--- src/rtl/rand_pool_n3k32.sv ---
// Double-buffered randomness pool for the 3-share 32-bit secure Kogge-Stone adder.
// RNG words are packed into one 960-bit bank while the other bank, once complete,
// is presented on o_n. Used banks are zeroised on release so randomness is never reused.
module rand_pool_n3k32 #(
    parameter int WORD_W    = 32,
    parameter int NUM_WORDS = 30
) (
    input  logic                        clk_i,
    input  logic                        rst_ni,
    input  logic                        rng_valid_i,
    input  logic [WORD_W-1:0]           rng_data_i,
    output logic                        rng_ready_o,
    input  logic                        flush_i,
    input  logic                        take_i,
    output logic [WORD_W*NUM_WORDS-1:0] o_n,
    output logic                        o_rvld,
    output logic                        o_starve
);

    localparam int VEC_W = WORD_W * NUM_WORDS;
    localparam int CNT_W = $clog2(NUM_WORDS);
    localparam logic [CNT_W-1:0] LAST_WORD = CNT_W'(NUM_WORDS - 1);
    localparam logic [CNT_W-1:0] CNT_ONE   = CNT_W'(1);

    logic [VEC_W-1:0] bank_q [2];
    logic [VEC_W-1:0] bank_d [2];
    logic [1:0]       full_q;
    logic [1:0]       full_d;
    logic             wr_bank_q;
    logic             wr_bank_d;
    logic             rd_bank_q;
    logic             rd_bank_d;
    logic [CNT_W-1:0] wcnt_q;
    logic [CNT_W-1:0] wcnt_d;
    logic             rdy_q;
    logic             rdy_d;
    logic             starve_q;
    logic             starve_d;
    logic             accept_s;
    logic             take_s;

    // Next-state: flush dominates; otherwise fill and release act on different banks.
    always_comb begin
        bank_d    = bank_q;
        full_d    = full_q;
        wr_bank_d = wr_bank_q;
        rd_bank_d = rd_bank_q;
        wcnt_d    = wcnt_q;
        starve_d  = starve_q;
        accept_s  = rng_valid_i && rdy_q;
        take_s    = take_i && full_q[rd_bank_q];

        if (flush_i) begin
            bank_d[0] = '0;
            bank_d[1] = '0;
            full_d    = 2'b00;
            wcnt_d    = '0;
            wr_bank_d = 1'b0;
            rd_bank_d = 1'b0;
        end else begin
            if (accept_s) begin
                bank_d[wr_bank_q][WORD_W*int'(wcnt_q) +: WORD_W] = rng_data_i;
                if (wcnt_q == LAST_WORD) begin
                    full_d[wr_bank_q] = 1'b1;
                    wcnt_d            = '0;
                    wr_bank_d         = ~wr_bank_q;
                end else begin
                    wcnt_d = wcnt_q + CNT_ONE;
                end
            end else begin
                wcnt_d = wcnt_q;
            end

            // A full write bank can never be the bank being released, so no overlap here.
            if (take_s) begin
                full_d[rd_bank_q] = 1'b0;
                bank_d[rd_bank_q] = '0;
                rd_bank_d         = ~rd_bank_q;
            end else if (take_i) begin
                starve_d = 1'b1;
            end else begin
                starve_d = starve_q;
            end
        end

        // Ready looks at the bank that will be written after this edge.
        rdy_d = !full_d[wr_bank_d] && !flush_i;
    end

    // State register; asynchronous reset zeroises every bank.
    always_ff @(posedge clk_i or negedge rst_ni) begin
        if (!rst_ni) begin
            bank_q[0] <= '0;
            bank_q[1] <= '0;
            full_q    <= 2'b00;
            wr_bank_q <= 1'b0;
            rd_bank_q <= 1'b0;
            wcnt_q    <= '0;
            rdy_q     <= 1'b0;
            starve_q  <= 1'b0;
        end else begin
            bank_q    <= bank_d;
            full_q    <= full_d;
            wr_bank_q <= wr_bank_d;
            rd_bank_q <= rd_bank_d;
            wcnt_q    <= wcnt_d;
            rdy_q     <= rdy_d;
            starve_q  <= starve_d;
        end
    end

    // Outputs come straight from state; a partial bank is never visible.
    always_comb begin
        rng_ready_o = rdy_q;
        o_rvld      = full_q[rd_bank_q];
        o_starve    = starve_q;
        if (full_q[rd_bank_q]) begin
            o_n = bank_q[rd_bank_q];
        end else begin
            o_n = '0;
        end
    end

endmodule

--- config.mk ---
export PLATFORM = asap7
export DESIGN_NAME = rand_pool_n3k32
export DESIGN_NICKNAME = d
export VERILOG_FILES = /design/src/rtl/rand_pool_n3k32.sv
export SDC_FILE = /design/constraint.sdc
export NUM_CORES = 2
export LEC_CHECK = 0
export ABC_AREA = 1
export CAP_MARGIN = 20
export CORE_MARGIN = 1
export CORE_UTILIZATION = 25
export CORNER = WC
export DETAILED_ROUTE_END_ITERATION = 10
export DONT_BUFFER_PORTS = 1
export GPL_ROUTABILITY_DRIVEN = 0
export GPL_TIMING_DRIVEN = 1
export PLACE_DENSITY = 0.41
export SLEW_MARGIN = 25
export SYNTH_ARGS = -nofsm -noshare
export SYNTH_HDL_FRONTEND = slang
export SYNTH_SLANG_ARGS = --single-unit
--- constraint.sdc ---
# times in ps, capacitances in fF
create_clock -name clk_i -period 530 [get_ports clk_i]
set_input_delay 0 -clock clk_i [delete_from_list [all_inputs] [get_ports clk_i]]
set_output_delay 0 -clock clk_i [all_outputs]
set_load 10 [all_outputs]
; Yosys cells after proc, flatten, opt, wreduce, memory -nomap -nowiden
; Cells that the tools add are included.
[word_totals]
in_bits = 37
ramBits = 0
mem_bits_ro = 0
out_inout_bits = 963
wordCells = 79
latch_bits = 0
ff_bits = 1931
n_memories = 0
[classes]
div_mod_pow = 0
mux = 34
n_shift = 2
mul = 0
n_lt_le_gt_ge = 9
n_bitwise = 11
add_sub_neg = 2
reduce_logical = 12
eq_ne = 1
[ops]
columns = operator, n
row1 = 1920-bit 2-to-1 mux, 4
row2 = 960-bit 2-to-1 mux, 6
row3 = 1920-bit bitwise AND, 1
row4 = 1920-bit bitwise mux, 1
row5 = 960-bit demux with 1-bit select, 2
row6 = 1920-bit inverter, 1
row7 = 32-bit by 33-bit variable shift with 960-bit output (first input constant), 1
row8 = 32-bit by 33-bit variable part select with 960-bit output, 1
row9 = 10-bit negation with 33-bit output, 1
row10 = 5-bit 2-to-1 mux, 3
row11 = 1-bit 2-to-1 mux, 11
row12 = 2-bit 2-to-1 mux, 5
row13 = 1-bit logical AND, 7
row14 = 1-bit by 2-bit less-than comparator with 1-bit output (second input constant), 3
row15 = 5-bit by 1-bit adder with 5-bit output (second input constant), 1
row16 = 5-bit equality test (second input constant), 1
row17 = 2-bit >= comparator (second input constant), 2
row18 = 2-bit by 1-bit less-than comparator with 1-bit output (second input constant), 2
row19 = 1-bit inverter, 4
row20 = 1-bit inverter with 2-bit output, 2
row21 = 2-bit nonzero test, 2
row22 = 3-bit AND reduction, 1
row23 = 2-bit bitwise AND, 1
row24 = 1-bit demux with 1-bit select, 2
row25 = 4 further kinds, 6

; Logic depth before layout (Yosys ltp)
[logic_depth]
depth_word = 15
mapped_depth = 11

; Least setup slack after synthesis
; No wires, ideal clock.
[synth_path]
path_type = reg2reg
startpoint = register rdy_q (netlist: rng_ready_o)
endpoint = register bank_q[72] (netlist bit)
path_stages_with_launch = 11
path_slack_ps = -24.4
synth_period_minus_slack_ps = 554.4
path_buffers = 3
setup_ps = 34.1
arrival_ps = 520.3
t_required_ps = 495.9
cell_sequence = DFFASRHQNx1 -> INVx1 -> AND3x1 -> BUFx5 -> INVx4 -> BUFx4f -> NOR2x1 -> INVx2 -> BUFx3 -> AOI21x1 -> OA21x2
[synth_lines]
columns = item, line
row1 = from (decl), 35  ; logic rdy_q;
row2 = from (signal assigned), 107  ; rdy_q <= rdy_d;
row3 = to (signal assigned), 102  ; bank_q <= bank_d;
row4 = to (decl), 25  ; logic [VEC_W-1:0] bank_q [2];

; Worst setup path after layout
[layout_path]
startpoint = register rd_bank_q
endpoint = output o_n[758]
[layout_between]
elab_chain_cells = 5
[layout_rtl]
columns = item, line
row1 = from (decl), 31  ; logic rd_bank_q;
row2 = from (signal assigned), 105  ; rd_bank_q <= rd_bank_d;
row3 = 1-bit inverter with 2-bit output (not written as such), 118  ; o_n = bank_q[rd_bank_q];
row4 = 960-bit 2-to-1 mux (not written as such) (3 in series), 118
row5 = 960-bit 2-to-1 mux *, 117  ; if (full_q[rd_bank_q]) begin
row6 = to (decl), 15  ; output logic [WORD_W*NUM_WORDS-1:0] o_n,
; Every way passes the cells marked *; elsewhere a longest branch is shown, timed or not. The select of a mux whose other input is x is not followed.

==> out/metrics.yaml <==
outcome:
  status: "finished, violations left"
  violations: "setup timing"
worst_hold_path:
  whs_path_depth: 5
  hp-class: "in -> reg"
timing:
  hold_slack_ps: 38.8
  setup_viol: 2321
  worstMarginPinSlew_ps: 227
  drv_slew: 0
  slew_headroom: 0.290
  rsz0062_at_grt: "true"
  setup_ws_ps: -127
  min_period_over_period: 1.24
  fin_setup_tns_ps: -119531
  fmax_ghz: 1.52
  hold_violations: 0
  fin_skew_ps: 17.2
  layout_min_cycle_time_ps: 657
finish:
  fin_util: 0.297
  syn2layout_area_growth_pct: 18.2
  drive_above_1_share: 0.258
  finalInstanceArea_sq_um: 1960
  finalNonFillerCells: 15500
  nets: 14400
  antenna_cells: 0
  final_cell_mix: "DFFASRHQNx1, TIEHIx1, NOR2x1"
route:
  route.vias.total: 125000
  ant_nets: 0
  top_layer: "M6"
  post-route-drc-count: 0
  drt-vias-per-instance: 8.06
  drt_iter0_drc: 2277
  m2_length_um: 27600
  wl_m3_um: 33300
  first_pass_iters: 4
  wl_m4_um: 5890
  routed_wirelength_um: 68400
  wl_per_cell_um: 4.40
worst_setup_path:
  crit_path_end_kind: "output pin"
  critPathArrivalTime_ps: 657
  critPathRequiredTime_ps: 530
  rr_worst_depth: 9
  critPathKind: "reg -> out"
  crit_fanout: 55
  cp-start-kind: "flip-flop"
  r2r_slack_ps: -39
logic_synthesis:
  synth_cells: 12100
  synth_adder_area_share: 0
  ys_ff_latch: 1931
  synth_comb_area_leader: "compound AO/OA/AOI/OAI gates"
  synth.distinct_cells: 37
  netlist_area_sq_um: 1660
  synth-xor-area-share: 0.000483
  synth-simple-area-share: 0.183
  synth_compound_gate_area_share: 0.291
  avgSynthCellArea_sq_um: 0.137
  ys_seq_area_frac: 0.441
  yosys_warnings: 1
clock_tree:
  cts_max_level: 4
  clkTransAtPathRegs_ps: 22
  cts_buffers: 140
  cts_tree: "done"
  worstSkewPairLatency_ps: 173
  cts_sinks: 1931
  cts_max_path_buffers: 4
  clockRootBuffer: "BUFx16f"
placed_design:
  placed_cell_area_sq_um: 1810
  io_buffers: 0
  dpl.hpwl_um: 47300
  place_inst: 15000
  dpl_worst_slack_ps: -31.9
die:
  io_pins: 1000
  dieArea_sq_um: 6970
  chipWidth_um: 83.5
  row_count: 301
  die-height_um: 83.5
  core_sq_um: 6620
  initial_core_util: 0.251
flow_run:
  cap_violations: 0
power:
  powerDensity_nw_per_um2: 3210
  leakage_nw: 25300
  total_power_mw: 6.29
  peakVddDrop_mv: 4.03
global_routing:
  grt_pass1_wl_um: 88800
  grt-ovfl-total: 0
  grt_max_degree: 186
  first_global_vias: 102000
  track_usage: 0.112
==> sequential cells by signal, summed over array words and instances (netlist names) <==
name and count:
rng_ready_o 1, bank_q 1920, wcnt_q 5, o_starve 1, full_q 2, wr_bank_q 1, rd_bank_q 1
==> area by class of cell <==
class                           count  area [sq um]
Multi-Input combinational cell   7852           809
Timing Repair Buffer             1374           178
Inverter                         1149          51.9
Clock inverter                     28          4.96
Fill cell                       30900          4660
Tie cell                         1931          84.5
Tap cell                         1056          30.8
Clock buffer                      214          71.0
Sequential cell                  1931           732
==> cells in the mapped netlist <==
cell type    count  area (sq um)
INVx1         1122          49.1
OA21x2        1167           119
NOR2x1        1752           153
NAND2x2         15          2.19
BUFx5            5         0.583
BUFx4           17          1.74
NAND3x1        161          25.8
BUFx12f          1         0.262
BUFx4f           7         0.816
BUFx3          131          11.5
AOI21x1       1439           168
AND4x1           4         0.408
OR3x1          122          10.7
AND5x1           4         0.467
AO21x1        1030          90.1
BUFx6f           8          1.17
NOR3x2           1         0.292
AOI211x1        20          3.50
NOR3x1           1         0.160
OA211x2         64          7.46
XOR2x2           5         0.802
INVx4            2         0.175
NAND2x1        391          34.2
TIEHIx1          1        0.0437
OR5x1            2         0.233
OR4x1            1         0.102
OAI21x1        819          95.5
INVx2           14         0.816
AND3x1         105          9.19
INVx3           10         0.729
AND2x2         716          62.6
BUFx2         1001          73.0
NOR2x2          28          4.08
NAND3x2          1         0.292
AO22x1           4         0.525
INVx6            1         0.117
DFFASRHQNx1   1931           732
==> worst paths after layout <==
path                           endpoint           start
setup reg to reg            bank_q[308]       wcnt_q[0]
hold / removal              bank_q[657]  rng_data_i[17]
setup / recovery               o_n[758]       rd_bank_q
min in group asynchronous  bank_q[1251]          rst_ni
hold reg to reg             bank_q[615]     bank_q[615]
max in group asynchronous    bank_q[41]          rst_ni
==> metal layers <==
layer,GRT usage,vias to the layer above
M1,-,41800
M2,0.264,76300
M3,0.229,6293
M4,0.0379,943
M5,0.0152,8
M6,0,0
M7,0,-
==> critical path, stage by stage (launching register included) <==
cell,delay [ps]
DFFASRHQNx1,86
BUFx6f,40
BUFx12f,33
BUFx12f,37
BUFx16f,45
NOR2x1,47
AO21x1,53
AND2x4,52
==> cell families (layout without fill, tap and decap cells) <==
| logic type | Yosys count | after routing |
|---|---|---|
| xor+xnor | 5 | 5 |
| other cells | 1 | 1931 |
| flops | 1931 | 1931 |
| compound gates | 4543 | 4543 |
| simple gates | 3304 | 3304 |
| buf+inv | 2319 | 2765 |
==> power by group <==
group | switching [mW] | internal [mW]
logic | 0.500 | 0.142
clock network | 1.42 | 2.37
registers | 0.00230 | 1.84
total | 1.92 | 4.34
==> repair_timing <==
item                                    in CTS  in global routing
endpoints found under the hold margin     2503                  0
cloned                                      50                 28
setup buffers                               35                 26
hold buffers                               176                  0
endpoints found under the setup margin    2109               2944
pin swaps                                   42                 55
(Power assumes the default switching activity.)
